$ cat src/rtl/mandelbrot_pkg.sv
// -----------------------------------------------------------------------------
// mandelbrot_pkg
// Shared definitions for the Mandelbrot frame sequencer and its FIFO:
//   - default coordinate / iteration-count widths (match the engine)
//   - signed coordinate typedef at the default width
//   - sequencer state enum
//   - cnt_width(): counter width for a range of n values (never below 1 bit)
// -----------------------------------------------------------------------------
package mandelbrot_pkg;

   localparam int DEF_BITWIDTH = 11;
   localparam int DEF_CTRWIDTH = 7;
   localparam int DEF_COLS     = 80;
   localparam int DEF_ROWS     = 60;

   typedef logic signed [DEF_BITWIDTH-1:0] coord_t;

   typedef enum logic [2:0] {
      ST_IDLE,
      ST_LAUNCH,
      ST_WAIT,
      ST_DRAIN,
      ST_ABORT_WAIT
   } seq_state_e;

   function automatic int cnt_width(input int n);
      return (n > 1) ? $clog2(n) : 1;
   endfunction

endpackage

$ cat src/rtl/pixel_fifo2.sv
// -----------------------------------------------------------------------------
// pixel_fifo2
// Two-entry FIFO with a registered head. A push into an empty FIFO shows up
// on valid/head the following cycle. Push and pop may coincide at any
// occupancy; the producer guarantees it never pushes into a full FIFO that
// is not being popped in the same cycle. flush empties the FIFO and wins
// over push/pop.
//
// Ports:
//   clk, reset          clock, synchronous active-high reset
//   push, push_data     write one entry
//   pop                 consumer takes the head (ignored while empty)
//   flush               discard all entries
//   valid, head         head entry present / head entry contents
// -----------------------------------------------------------------------------
module pixel_fifo2 #(
   parameter int WIDTH = 8
) (
   input  logic             clk,
   input  logic             reset,
   input  logic             push,
   input  logic [WIDTH-1:0] push_data,
   input  logic             pop,
   input  logic             flush,
   output logic             valid,
   output logic [WIDTH-1:0] head
);

   logic [WIDTH-1:0] tail;
   logic [1:0]       count;
   logic             pop_q;

   assign valid = (count != 2'd0);
   assign pop_q = pop && valid;

   always_ff @(posedge clk) begin
      if (reset) begin
         count <= 2'd0;
         head  <= '0;
         tail  <= '0;
      end else if (flush) begin
         count <= 2'd0;
      end else begin
         unique case ({push, pop_q})
            2'b10: begin
               if (count == 2'd0) head <= push_data;
               else               tail <= push_data;
               count <= count + 2'd1;
            end
            2'b01: begin
               // head keeps its stale value when the last entry leaves
               if (count == 2'd2) head <= tail;
               count <= count - 2'd1;
            end
            2'b11: begin
               // occupancy unchanged; new data goes behind whatever remains
               if (count == 2'd1) begin
                  head <= push_data;
               end else begin
                  head <= tail;
                  tail <= push_data;
               end
            end
            default: ;
         endcase
      end
   end

   // slot reservation upstream must make an overflowing push impossible
   always_ff @(posedge clk) begin
      if (!reset && !flush)
         assert (!(push && !pop_q && count == 2'd2));
   end

endmodule

$ cat src/rtl/mandelbrot_frame_sequencer.sv
// -----------------------------------------------------------------------------
// mandelbrot_frame_sequencer
// Walks a COLS x ROWS pixel grid, launching one engine run per pixel with its
// cr/ci coordinate, and queues iteration counts in a 2-entry FIFO drained by
// the framebuffer writer over a valid/ready handshake.
//
// Ports:
//   clk, reset                 clock, synchronous active-high reset
//   start                      begin a frame (honoured in IDLE only)
//   abort                      cancel the frame (honoured outside IDLE)
//   cr_start, ci_start         coordinate of pixel (0,0), latched on start
//   cr_step, ci_step           per-column / per-row increments, latched on start
//   eng_run                    one-cycle engine launch
//   eng_cr, eng_ci             coordinate of the in-flight pixel
//   eng_done, eng_ctr          engine result strobe and iteration count
//   pix_valid/data/last/ready  FIFO head handshake to the framebuffer writer
//   busy                       frame in progress
//   frame_done                 pulse when the last pixel of the frame is popped
// -----------------------------------------------------------------------------
module mandelbrot_frame_sequencer
   import mandelbrot_pkg::*;
#(
   parameter int BITWIDTH = DEF_BITWIDTH,
   parameter int CTRWIDTH = DEF_CTRWIDTH,
   parameter int COLS     = DEF_COLS,
   parameter int ROWS     = DEF_ROWS
) (
   input  logic                       clk,
   input  logic                       reset,
   input  logic                       start,
   input  logic                       abort,
   input  logic signed [BITWIDTH-1:0] cr_start,
   input  logic signed [BITWIDTH-1:0] ci_start,
   input  logic signed [BITWIDTH-1:0] cr_step,
   input  logic signed [BITWIDTH-1:0] ci_step,
   output logic                       eng_run,
   output logic signed [BITWIDTH-1:0] eng_cr,
   output logic signed [BITWIDTH-1:0] eng_ci,
   input  logic                       eng_done,
   input  logic [CTRWIDTH-1:0]        eng_ctr,
   output logic                       pix_valid,
   output logic [CTRWIDTH-1:0]        pix_data,
   output logic                       pix_last,
   input  logic                       pix_ready,
   output logic                       busy,
   output logic                       frame_done
);

   localparam int CW = cnt_width(COLS);
   localparam int RW = cnt_width(ROWS);
   localparam logic [CW-1:0] COL_LAST = CW'(COLS - 1);
   localparam logic [RW-1:0] ROW_LAST = RW'(ROWS - 1);

   seq_state_e state, state_nxt;

   // reserved (engine in flight) plus occupied FIFO entries, 0..2
   logic [1:0] slots, slots_nxt;

   logic signed [BITWIDTH-1:0] cr_start_q, cr_step_q, ci_step_q;
   logic [CW-1:0]              col;
   logic [RW-1:0]              row;

   logic                is_last;
   logic                pop, push, flush, load, advance;
   logic [CTRWIDTH:0]   fifo_head;

   assign is_last = (col == COL_LAST) && (row == ROW_LAST);
   assign pop     = pix_valid && pix_ready;
   assign busy    = (state != ST_IDLE);

   // ---------------------------------------------------------------- FSM
   always_ff @(posedge clk) begin
      if (reset) begin
         state <= ST_IDLE;
         slots <= 2'd0;
      end else begin
         state <= state_nxt;
         slots <= slots_nxt;
      end
   end

   always_comb begin
      state_nxt  = state;
      eng_run    = 1'b0;
      push       = 1'b0;
      flush      = 1'b0;
      load       = 1'b0;
      advance    = 1'b0;
      frame_done = 1'b0;
      unique case (state)
         ST_IDLE: begin
            if (start) begin
               load      = 1'b1;
               state_nxt = ST_LAUNCH;
            end
         end
         ST_LAUNCH: begin
            if (abort) begin
               flush     = 1'b1;
               state_nxt = ST_IDLE;
            end else if (slots != 2'd2) begin
               eng_run   = 1'b1;
               state_nxt = ST_WAIT;
            end
         end
         ST_WAIT: begin
            if (abort) begin
               flush = 1'b1;
               // a result landing in the abort cycle is already the one
               // being discarded, so there is nothing left to wait for
               state_nxt = eng_done ? ST_IDLE : ST_ABORT_WAIT;
            end else if (eng_done) begin
               push = 1'b1;
               if (is_last) begin
                  state_nxt = ST_DRAIN;
               end else begin
                  advance   = 1'b1;
                  state_nxt = ST_LAUNCH;
               end
            end
         end
         ST_DRAIN: begin
            if (abort) begin
               flush     = 1'b1;
               state_nxt = ST_IDLE;
            end else if (pop && pix_last) begin
               frame_done = 1'b1;
               state_nxt  = ST_IDLE;
            end
         end
         ST_ABORT_WAIT: begin
            if (eng_done) state_nxt = ST_IDLE;
         end
         default: state_nxt = ST_IDLE;
      endcase
   end

   // launch reserves a slot, pop frees one; both together cancel out
   always_comb begin
      slots_nxt = slots;
      if (flush)                slots_nxt = 2'd0;
      else if (eng_run && !pop) slots_nxt = slots + 2'd1;
      else if (!eng_run && pop) slots_nxt = slots - 2'd1;
   end

   // ------------------------------------------------- coordinate walker
   // Coordinates wrap modulo 2^BITWIDTH by plain two's-complement addition.
   always_ff @(posedge clk) begin
      if (reset) begin
         eng_cr     <= '0;
         eng_ci     <= '0;
         cr_start_q <= '0;
         cr_step_q  <= '0;
         ci_step_q  <= '0;
         col        <= '0;
         row        <= '0;
      end else if (load) begin
         eng_cr     <= cr_start;
         eng_ci     <= ci_start;
         cr_start_q <= cr_start;
         cr_step_q  <= cr_step;
         ci_step_q  <= ci_step;
         col        <= '0;
         row        <= '0;
      end else if (advance) begin
         if (col != COL_LAST) begin
            col    <= col + CW'(1);
            eng_cr <= eng_cr + cr_step_q;
         end else begin
            col    <= '0;
            row    <= row + RW'(1);
            eng_cr <= cr_start_q;
            eng_ci <= eng_ci + ci_step_q;
         end
      end
   end

   // ------------------------------------------------------- result FIFO
   pixel_fifo2 #(
      .WIDTH(CTRWIDTH + 1)
   ) u_fifo (
      .clk      (clk),
      .reset    (reset),
      .push     (push),
      .push_data({eng_ctr, is_last}),
      .pop      (pop),
      .flush    (flush),
      .valid    (pix_valid),
      .head     (fifo_head)
   );

   assign pix_data = fifo_head[CTRWIDTH:1];
   assign pix_last = fifo_head[0];

endmodule

$ cat config.mk
export PLATFORM = asap7
export DESIGN_NAME = mandelbrot_frame_sequencer
export DESIGN_NICKNAME = d
export VERILOG_FILES = /design/src/rtl/mandelbrot_pkg.sv /design/src/rtl/pixel_fifo2.sv /design/src/rtl/mandelbrot_frame_sequencer.sv
export SDC_FILE = /design/constraint.sdc
export NUM_CORES = 1
export LEC_CHECK = 0
export BUFFER_PORTS_ARGS = -buffer_cell BUFx2_ASAP7_75t_R
export CORE_MARGIN = 1
export CORE_UTILIZATION = 30
export CORNER = TC
export CTS_CLUSTER_DIAMETER = 25
export CTS_CLUSTER_SIZE = 14
export DETAILED_ROUTE_END_ITERATION = 8
export GPL_TIMING_DRIVEN = 0
export SYNTH_ARGS = -nofsm -noshare
export SYNTH_HDL_FRONTEND = slang
export SYNTH_SLANG_ARGS = --single-unit
$ cat constraint.sdc
# times in ps, capacitances in fF
create_clock -name clk -period 760 [get_ports clk]
set_input_delay 38 -clock clk [delete_from_list [all_inputs] [get_ports clk]]
set_output_delay 38 -clock clk [all_outputs]
set_load 2 [all_outputs]
==> results.py, run 1 <==
metrics = {
    "run_status": {
        "status": "finished, final reports clean",
    },
    "run": {
        "max_cap_violations": 0,
    },
    "die": {
        "core.rowCount": 59,
        "initial_core_util": 0.3042,
        "fp.coreArea_um2": 255.5,
        "die_x_um": 18.09,
        "io_pins": 91,
        "die-height_um": 18.09,
        "die-area_um2": 327.4,
    },
    "drt": {
        "drtIter0Drc": 112,
        "vias_per_cell": 6.864,
        "drtAntennaViolNets": 0,
        "drc_errors": 0,
        "first_pass_iters": 3,
        "m3_wirelength_um": 819,
        "wl_per_cell_um": 2.064,
        "drt-total-wl_um": 1773,
        "vias": 5896,
        "wirelength_m2_um": 778,
        "wl_m4_um": 122,
    },
    "power": {
        "vdd_drop_max_uv": 1289,
        "p_switching_w": 0.0001805,
        "pwr-share-comb": 0.393,
        "p_leak_nw": 83.15,
        "pwr-share-clk": 0.227,
        "seqPwrFrac": 0.380,
        "power_density_nw_per_um2": 5859,
        "internal_power_w": 0.0003647,
        "switching_share": 0.3310,
    },
    "final_layout": {
        "final_common_cell": "BUFx2",
        "layout_common_cells": "155 x BUFx2, 91 x DFFHQNx1, 68 x NAND2x1",
        "fillers": 1261,
        "fin_util": 0.3643,
        "syn_to_final_growth_pct": 19.76,
        "nNetsFinal": 795,
        "diodes": 0,
        "drive_above_1_share": 0.4912,
        "fin_area_um2": 93.06,
    },
    "clock_tree": {
        "cts_root_buf": "BUFx4",
        "clkSlewWorstSetupHoldPaths_ps": 29,
        "insertion_delay_ps": 68,
        "htreeDepth": 3,
        "cts.sinks": 91,
        "cts_setup_buffers": 0,
        "cts_buffers": 9,
        "tritoncts": "done",
        "cts_max_path_buffers": 2,
    },
    "worst_setup_path": {
        "r2r_setup_slack_ps": 365,
        "cp.arrival_ps": 450,
        "r2r_end": "row[5]",
        "crit_start": "col[0]",
        "r2r_cells": 7,
        "crit_path_end_kind": "flop",
        "rr_startpoint": "col[0]",
        "path_max_fanout": 8,
        "cp.required_ps": 815,
        "crit_type": "flop to flop",
        "cp-endpoint": "row[5]",
        "startpoint_type": "flop",
    },
    "timing": {
        "maxSlewViolCount": 0,
        "worst_pin_slew_ps": 85.37,
        "clock-skew-final_ps": 5.646,
        "final.setup.worst_slack_ps": 364.7,
        "setup_viol": 0,
        "slew-limit-headroom": 0.7332,
        "hold_violations": 0,
        "final_min_period_over_clock_period": 0.5202,
        "min_period_ps": 395.3,
        "whs_ps": 5.149,
        "fin_setup_tns_ps": 0,
        "rsz0062_at_grt": "no",
        "clock.fmax_mhz": 2530,
    },
    "logic_synthesis": {
        "yosysSeqAreaShare": 0.3415,
        "synth_cell_type_count": 34,
        "yosys_warnings": 1,
        "synth_fp_nets": 661,
        "synth_area_um2": 77.71,
        "synth.area.top_cells": "DFFHQNx1 34%, OA211x2 8.9%, NAND2x1 7.7%",
        "syn_inst": 602,
        "yosysTopAreaCell": "DFFHQNx1",
        "synth_seq_cells": 91,
        "synth_top_area_share": 0.3415,
        "syn_area_per_cell_um2": 0.1291,
    },
    "placement": {
        "postPlaceCellArea_um2": 87.64,
        "numPortBuffers": 89,
        "dp_slack_ps": 370.8,
        "hpwl_um": 1322,
        "gp_congestion": 0.5257,
    },
    "grt": {
        "grt_pass1_vias": 5436,
        "grt_pass1_wl_um": 2739,
        "grt_max_degree": 16,
        "grt.total_usage": 0.06629,
        "grt.overflow.total": 0,
    },
    "hold_path": {
        "min_path_type": "input pin to flop",
    },
}
==> kinds of logic after synthesis <==
family,count (synthesis),share of synthesized area
AO/OA/AOI/OAI,171,0.2533
XOR/XNOR,47,0.09700
adder cells (fa/ha/maj),12,0.02214
buffers and inverters,88,0.06116
flip-flops,91,0.3415
AND/OR/NAND/NOR,193,0.2250
==> area by class of cell <==
class                   count  area, um2  share of cell area
multi-input cells         423      46.42              0.4988
flip-flops and latches     91      26.54              0.2851
repair buffers            123      8.967             0.09635
well taps                 118      3.441             0.03697
clock buffers              15      2.624             0.02820
inverters                  57      2.493             0.02679
plain buffers              31      2.260             0.02428
clock inverters             1     0.3208            0.003447
==> worst max-delay path, cell delays in order, from the launching register on <==
cell and delay (ps):
DFFHQNx1 69, OR4x1 52, OR4x1 67, OR3x1 49
OR4x1 57, OR3x1 36, XOR2x2 35, AND2x4 18
==> flip-flops by register name, summed over array words and instances (netlist names) <==
name and count:
slots 2, eng_cr 11, eng_ci 11, cr_step_q 11
cr_start_q 11, u_fifo.count 2, col 7, u_fifo.head 8
u_fifo.tail 8, row 6, ci_step_q 11, state 3
==> synthesized netlist by cell type (all sizes together) <==
cell	count
OA31	1
OAI21	22
NOR2	17
AND2	30
XNOR2	31
OA211	59
BUF	31
AOI211	4
AO221	3
XOR2	16
OR3	18
DFFHQN	91
OA21	22
FA	2
OR5	1
AND5	2
AO22	3
OA22	3
INV	57
OR2	20
NOR3	1
NAND2	68
NAND3	2
AOI221	2
MAJ	10
AOI21	12
AO21	28
OA222	2
AND3	18
AOI22	1
AO32	9
AND4	3
OR4	13
==> how the worst min path moves through the flow <==
stage                     cells past startpoint  slack, ps          start        endpoint
after floorplan                               2         47    cr_start[5]   cr_start_q[5]
after global placement                        1         52  cr_start_q[6]   cr_start_q[6]
after detailed placement                      1         53  cr_start_q[5]   cr_start_q[5]
after CTS                                     2        0.1     eng_ctr[0]  u_fifo.tail[1]
after global routing                          2          1    cr_start[4]   cr_start_q[4]
final                                         2          5    cr_start[4]   cr_start_q[4]
==> routing by layer <==
layer | GRT usage | share of wire
M2 | 0.1605 | 0.44
M3 | 0.1277 | 0.46
M4 | 0.01758 | 0.069
M5 | 0.01843 | 0.029
M6 | 0 | 0
M7 | 0 | 0
==> what timing repair did <==
action,CTS,global route
resized for setup,0,0
hold endpoints to repair,37,2
hold buffers,32,2
==> power groups by stage <==
stage | registers, W | clock network [W] | logic, W
final | 0.000207 | 0.000124 | 0.000214
after global routing | 0.000210 | 0.000130 | 0.000225
after CTS | 0.000208 | 0.000125 | 0.000216
after detailed placement | 0.000214 | 0 | 0.000212
after global placement | 0.000214 | 0 | 0.000212
after floorplan | 0.000210 | 0 | 0.000176
==> stage by stage <==
| stage | power, W | cells |
|---|---|---|
| floorplan | 0.0003858 | 602 |
| global placement | 0.0004259 | 809 |
| detailed placement | 0.0004261 | 809 |
| CTS | 0.0005485 | 857 |
| global route | 0.0005646 | 859 |
| finish | 0.0005453 | 859 |
Note: power is estimated with default switching activity, not from simulation.
==> run 2, diff against run 1 <==
clock period = 350 ps   (was 760 ps; I/O delays follow)
==> results.py, run 2 (synthesized netlist as in run 1, its figures left out) <==
metrics = {
    "timing": {
        "setup_viol": 0,
        "final.setup.worst_slack_ps": 5.907,
        "clock-skew-final_ps": 5.611,
        "min_period_ps": 344.1,
        "clock.fmax_mhz": 2906,
        "final_min_period_over_clock_period": 0.9831,
        "slew-limit-headroom": 0.7639,
        "hold_violations": 0,
        "rsz0062_at_grt": "yes",
        "fin_setup_tns_ps": 0,
        "maxSlewViolCount": 0,
        "worst_pin_slew_ps": 75.56,
    },
    "drt": {
        "vias_per_cell": 6.615,
        "drtAntennaViolNets": 0,
        "wl_per_cell_um": 1.948,
        "drt-total-wl_um": 1800,
        "first_pass_iters": 3,
        "drtIter0Drc": 102,
        "drc_errors": 0,
        "vias": 6112,
    },
    "power": {
        "vdd_drop_max_uv": 4048,
        "power_density_nw_per_um2": 11880,
        "p_leak_nw": 88.41,
        "p_total_w": 0.001163,
    },
    "worst_setup_path": {
        "rr_startpoint": "col[2]",
        "crit_path_end_kind": "flop",
        "r2r_cells": 7,
        "cp.arrival_ps": 401,
        "r2r_setup_slack_ps": 6,
        "cp.required_ps": 407,
        "crit_type": "flop to flop",
        "r2r_end": "row[5]",
        "startpoint_type": "flop",
        "path_max_fanout": 4,
        "path_cells": "OR4x1 -> OR4x2 -> OR3x1 -> OR4x1 -> OR3x1 -> XOR2x2 -> AND2x4",
        "critPathMaxStageDelay_ps": 64,
        "slowest_stage": "DFFHQNx1",
    },
    "final_layout": {
        "drive_above_1_share": 0.5397,
        "syn_to_final_growth_pct": 25.99,
        "fillers": 1331,
        "layout_common_cells": "207 x BUFx2, 91 x DFFHQNx1, 68 x NAND2x1",
        "nNetsFinal": 860,
        "diodes": 0,
        "final_common_cell": "BUFx2",
    },
    "die": {
        "io_pins": 91,
        "die_x_um": 18.09,
        "fp.coreArea_um2": 255.5,
        "core.rowCount": 59,
        "die-height_um": 18.09,
        "initial_core_util": 0.3042,
        "die-area_um2": 327.4,
    },
    "clock_tree": {
        "clkSlewWorstSetupHoldPaths_ps": 30,
        "insertion_delay_ps": 68,
        "tritoncts": "done",
        "cts_root_buf": "BUFx4",
        "htreeDepth": 3,
        "cts.sinks": 91,
        "cts_buffers": 9,
        "cts_max_path_buffers": 2,
    },
    "run_status": {
        "status": "finished, final reports clean",
    },
    "hold_path": {
        "holdCritStartpoint": "ci_start[7]",
        "whs_path_depth": 4,
        "min_path_type": "input pin to flop",
        "holdPathEnd": "eng_ci[7]",
    },
    "grt": {
        "grt_pass1_wl_um": 2773,
        "grt.total_usage": 0.06686,
        "grt.overflow.total": 0,
        "grt_pass1_vias": 5670,
        "grt_max_degree": 16,
    },
    "run": {
        "max_cap_violations": 0,
    },
    "placement": {
        "dp_slack_ps": -35.46,
        "hpwl_um": 1332,
        "numPortBuffers": 89,
        "gp_congestion": 0.5291,
    },
}
## run 2: cell count changes in the layout (fill, tap and decap cells not counted), moves of 2 or more
cell    before  now
BUFx2      155  207
BUFx3        0   13
INVx1       57   54
INVx2        0    3
AND5x1       2    0
AND5x2       0    2
INVx3        0    2
## run 2: through the flow
stage	cell area (um2)	instances	util	hold WS, ps
final	97.90	924	0.3832	2.814
after global placement	87.64	809	0.3430	49.32
after detailed placement	87.64	809	0.3430	48.86
after floorplan	77.71	602	-	26.89
after global routing	97.90	924	0.3832	0.2036
after CTS	97.28	918	0.3808	0.9825
## run 2: area by class of cell
class                   instances  area [um2]  area share
clock inverters                 3      0.4666    0.004765
multi-input cells             423       46.79      0.4779
clock buffers                  13       1.983     0.02025
repair buffers                188       13.84      0.1413
inverters                      57       2.537     0.02591
well taps                     118       3.441     0.03515
flip-flops and latches         91       26.54      0.2710
plain buffers                  31       2.318     0.02368
## run 2: how the worst max path moves through the flow
stage	to	depth (start not counted)	start
floorplan	row[5]	7	col[0]
global placement	row[5]	7	col[0]
detailed placement	row[5]	7	col[0]
CTS	row[5]	8	state[0]
global route	row[5]	7	col[2]
finish	row[5]	7	col[2]
## run 2: per-layer routing
metal	vias to the layer above	wire [um]	track usage
M4	58	125	0.02011
M3	288	851	0.1338
M7	-	0	0
M2	3285	775	0.1559
M5	0	48	0.01606
M6	0	0	0
M1	2481	-	-
## run 2: power breakdown
group / internal, W / leakage (nW) / total (W) / switching [W]
Clock: 0.000116 / 3.01 / 0.000230 / 0.000114
Sequential: 0.000390 / 20.3 / 0.000449 / 0.0000590
Combinational: 0.000261 / 65.1 / 0.000483 / 0.000222
## run 2: timing repair
action | 4_1_cts | 5_1_grt
resized for setup | 3 | 7
setup buffers | 3 | 6
endpoints found under the setup margin | 14 | 12
cloned | 0 | 0
pin swaps | 2 | 8
hold endpoints to repair | 67 | 0
hold buffers | 90 | 0
## run 2: worst max-delay path, delay by kind of cell, from the launching register on
kind          cells  cell delay, ps
simple gates      6             235
flops             1              64
xor+xnor          1              34
==> run 3, diff against run 2 <==
ABC_AREA = 1   (was default)
CTS_BUF_LIST = BUFx8_ASAP7_75t_R BUFx16f_ASAP7_75t_R   (was default)
SLEW_MARGIN = 15   (was default)
==> results.py, run 3 <==
metrics = {
    "timing": {
        "hold_violations": 0,
        "clock-skew-final_ps": 4.649,
        "fin_setup_tns_ps": 0,
        "rsz0062_at_grt": "no",
        "maxSlewViolCount": 0,
        "setup_viol": 0,
        "worst_pin_slew_ps": 107.1,
        "slew-limit-headroom": 0.6652,
        "final_min_period_over_clock_period": 0.9225,
        "clock.fmax_mhz": 3097,
        "min_period_ps": 322.9,
    },
    "logic_synthesis": {
        "ys_async_sr_fraction": 0,
        "netlist_top_cells_count": "93 x INVx1, 91 x DFFHQNx1, 82 x NOR2x1",
        "synth.area.top_cells": "DFFHQNx1 32%, NOR2x1 8.6%, AOI21x1 7.5%",
        "syn_area_per_cell_um2": 0.1198,
        "syn_inst": 697,
        "synth_seq_cells": 91,
        "synth_ff_type": "DFFHQNx1",
        "synth_fp_nets": 756,
        "synth_cell_type_count": 34,
        "yosysSeqAreaShare": 0.3177,
        "yosysTopAreaCell": "DFFHQNx1",
        "synth_area_um2": 83.51,
        "synth_top_area_share": 0.3177,
        "yosys_warnings": 1,
        "synth.most_common_cell": "INVx1",
    },
    "power": {
        "switching_share": 0.4009,
        "vdd_drop_max_uv": 6735,
        "p_switching_w": 0.0005957,
        "pwr-share-clk": 0.169,
        "internal_power_w": 0.0008902,
        "power_density_nw_per_um2": 14740,
        "p_leak_nw": 89.12,
        "pwr-share-comb": 0.498,
        "seqPwrFrac": 0.333,
    },
    "die": {
        "initial_core_util": 0.3049,
        "die-height_um": 18.68,
        "core.rowCount": 61,
        "fp.coreArea_um2": 273.9,
        "die_x_um": 18.68,
        "io_pins": 91,
        "die-area_um2": 349.1,
    },
    "clock_tree": {
        "ctsResizeCount": 0,
        "cts_buffers": 9,
        "cts_max_path_buffers": 2,
        "cts_root_buf": "BUFx8",
        "tritoncts": "done",
        "cts_setup_buffers": 0,
        "clkSlewWorstSetupHoldPaths_ps": 21,
        "insertion_delay_ps": 57,
        "cts.sinks": 91,
        "htreeDepth": 3,
    },
    "drt": {
        "wl_per_cell_um": 1.836,
        "drtAntennaViolNets": 0,
        "vias_per_cell": 6.288,
        "first_pass_iters": 3,
        "wl_m4_um": 114,
        "vias": 6194,
        "drtIter0Drc": 129,
        "wirelength_m2_um": 788,
        "top_layer_used": "M5",
        "drt-total-wl_um": 1808,
        "m3_wirelength_um": 836,
        "drc_errors": 0,
    },
    "worst_setup_path": {
        "r2r_cells": 7,
        "cp.arrival_ps": 366,
        "crit_path_end_kind": "flop",
        "r2r_setup_slack_ps": 27,
        "rr_startpoint": "state[1]",
        "critPathMaxStageDelay_ps": 67,
        "path_cells": "AND2x2 -> AND3x1 -> INVx1 -> BUFx2 -> BUFx2 -> OAI21x1 -> OAI21x1",
        "crit_type": "flop to flop",
        "startpoint_type": "flop",
        "r2r_end": "eng_ci[8]",
        "crit_family": "buffers and inverters",
        "cp.required_ps": 394,
        "path_buf_inv": 3,
        "path_max_fanout": 10,
        "slowest_stage": "DFFHQNx1",
    },
    "placement": {
        "hpwl_um": 1408,
        "numPortBuffers": 89,
        "gp_congestion": 0.5294,
        "placedCellCount": 908,
    },
    "grt": {
        "grt_pass1_wl_um": 2900,
        "grt.overflow.total": 0,
        "grt_max_degree": 17,
        "grt_pass1_vias": 6120,
        "grt.total_usage": 0.06511,
    },
    "hold_path": {
        "holdCritStartpoint": "cr_start[3]",
        "whs_path_depth": 3,
        "holdPathEnd": "cr_start_q[3]",
        "min_path_type": "input pin to flop",
    },
    "final_layout": {
        "final_common_cell": "BUFx2",
        "drive_above_1_share": 0.3743,
        "syn_to_final_growth_pct": 20.69,
        "nNetsFinal": 917,
        "finalNonFillerCells": 985,
        "diodes": 0,
        "fillers": 1409,
        "layout_common_cells": "172 x BUFx2, 93 x INVx1, 91 x DFFHQNx1",
    },
    "run_status": {
        "status": "finished, final reports clean",
    },
    "run": {
        "max_cap_violations": 0,
    },
}
run 3: changes by cell type in the layout (fill, tap and decap cells not counted), moves of 11 or more:
cell and change:
OA211x2 -40, NOR2x1 +65, BUFx2 -35, XNOR2x2 -22, OR2x2 -16, OA21x2 +11, AOI21x1 +42, AO21x1 +27
INVx1 +39, OAI21x1 +22
run 3: cell type report:
| cell class | instances | area, um2 | share of cell area |
|---|---|---|---|
| buffer | 30 | 2.683 | 0.02662 |
| clock buffer | 11 | 2.070 | 0.02054 |
| clock inverter | 5 | 0.7144 | 0.007088 |
| inverter | 98 | 4.359 | 0.04325 |
| multi-input combinational | 478 | 49.94 | 0.4954 |
| sequential | 91 | 26.54 | 0.2633 |
| tap | 122 | 3.558 | 0.03530 |
| timing repair buffer | 150 | 10.94 | 0.1085 |
run 3: worst reg2reg max path: cells and delay by family (launching register included):
family | cells | stage delay, ps
buffers and inverters | 3 | 139
AO/OA/AOI/OAI | 2 | 37
AND/OR/NAND/NOR | 2 | 66
flip-flops | 1 | 67
run 3: timing repair:
item / in CTS / in global routing
endpoints found under the setup margin: 0 / 0
hold buffers: 59 / 2
endpoints found under the hold margin: 49 / 2
run 3: power by group through the flow:
stage / clock, W / sequential, W / combinational [W]
after CTS: 0.000253 / 0.000497 / 0.000745
after global routing: 0.000264 / 0.000501 / 0.000781
final: 0.000251 / 0.000495 / 0.000740
after floorplan: 0 / 0.000500 / 0.000622
after global placement: 0 / 0.000509 / 0.000730
after detailed placement: 0 / 0.000510 / 0.000731
run 3: how the worst max path moves through the flow:
stage / startpoint / to / slack [ps] / depth (start not counted)
2_1_floorplan: state[1] / u_fifo.tail[6] / 54 / 10
4_1_cts: col[0] / eng_ci[1] / 27 / 8
3_5_place_dp: state[1] / eng_ci[8] / 27 / 7
5_1_grt: col[0] / eng_ci[1] / 13 / 8
6_report: state[1] / eng_ci[8] / 27 / 7
3_3_place_gp: col[0] / eng_ci[2] / 28 / 8
run 3: per-stage QoR:
stage	hold WS [ps]	instance area (um2)	worst slack, ps	total power, W	utilization
floorplan	24.59	83.51	53.98	0.001122	-
global placement	43.71	93.56	28.03	0.001239	0.3415
detailed placement	44.14	93.56	26.94	0.001241	0.3415
CTS	0.06499	100.6	27.32	0.001495	0.3674
global route	0.2200	100.8	13.30	0.001546	0.3679
finish	1.745	100.8	27.11	0.001486	0.3679
run 3: metal layers:
metal,track usage,vias up
M5,0.02145,0
M3,0.1274,237
M7,0,-
M1,-,2590
M6,0,0
M2,0.1518,3299
M4,0.01778,68
run 3: cell families after synthesis:
family	synth area share
AO/OA/AOI/OAI	0.2952
AND/OR/NAND/NOR	0.2371
buffers and inverters	0.08432
XOR/XNOR	0.05761
adder cells (fa/ha/maj)	0.008031
flip-flops	0.3177
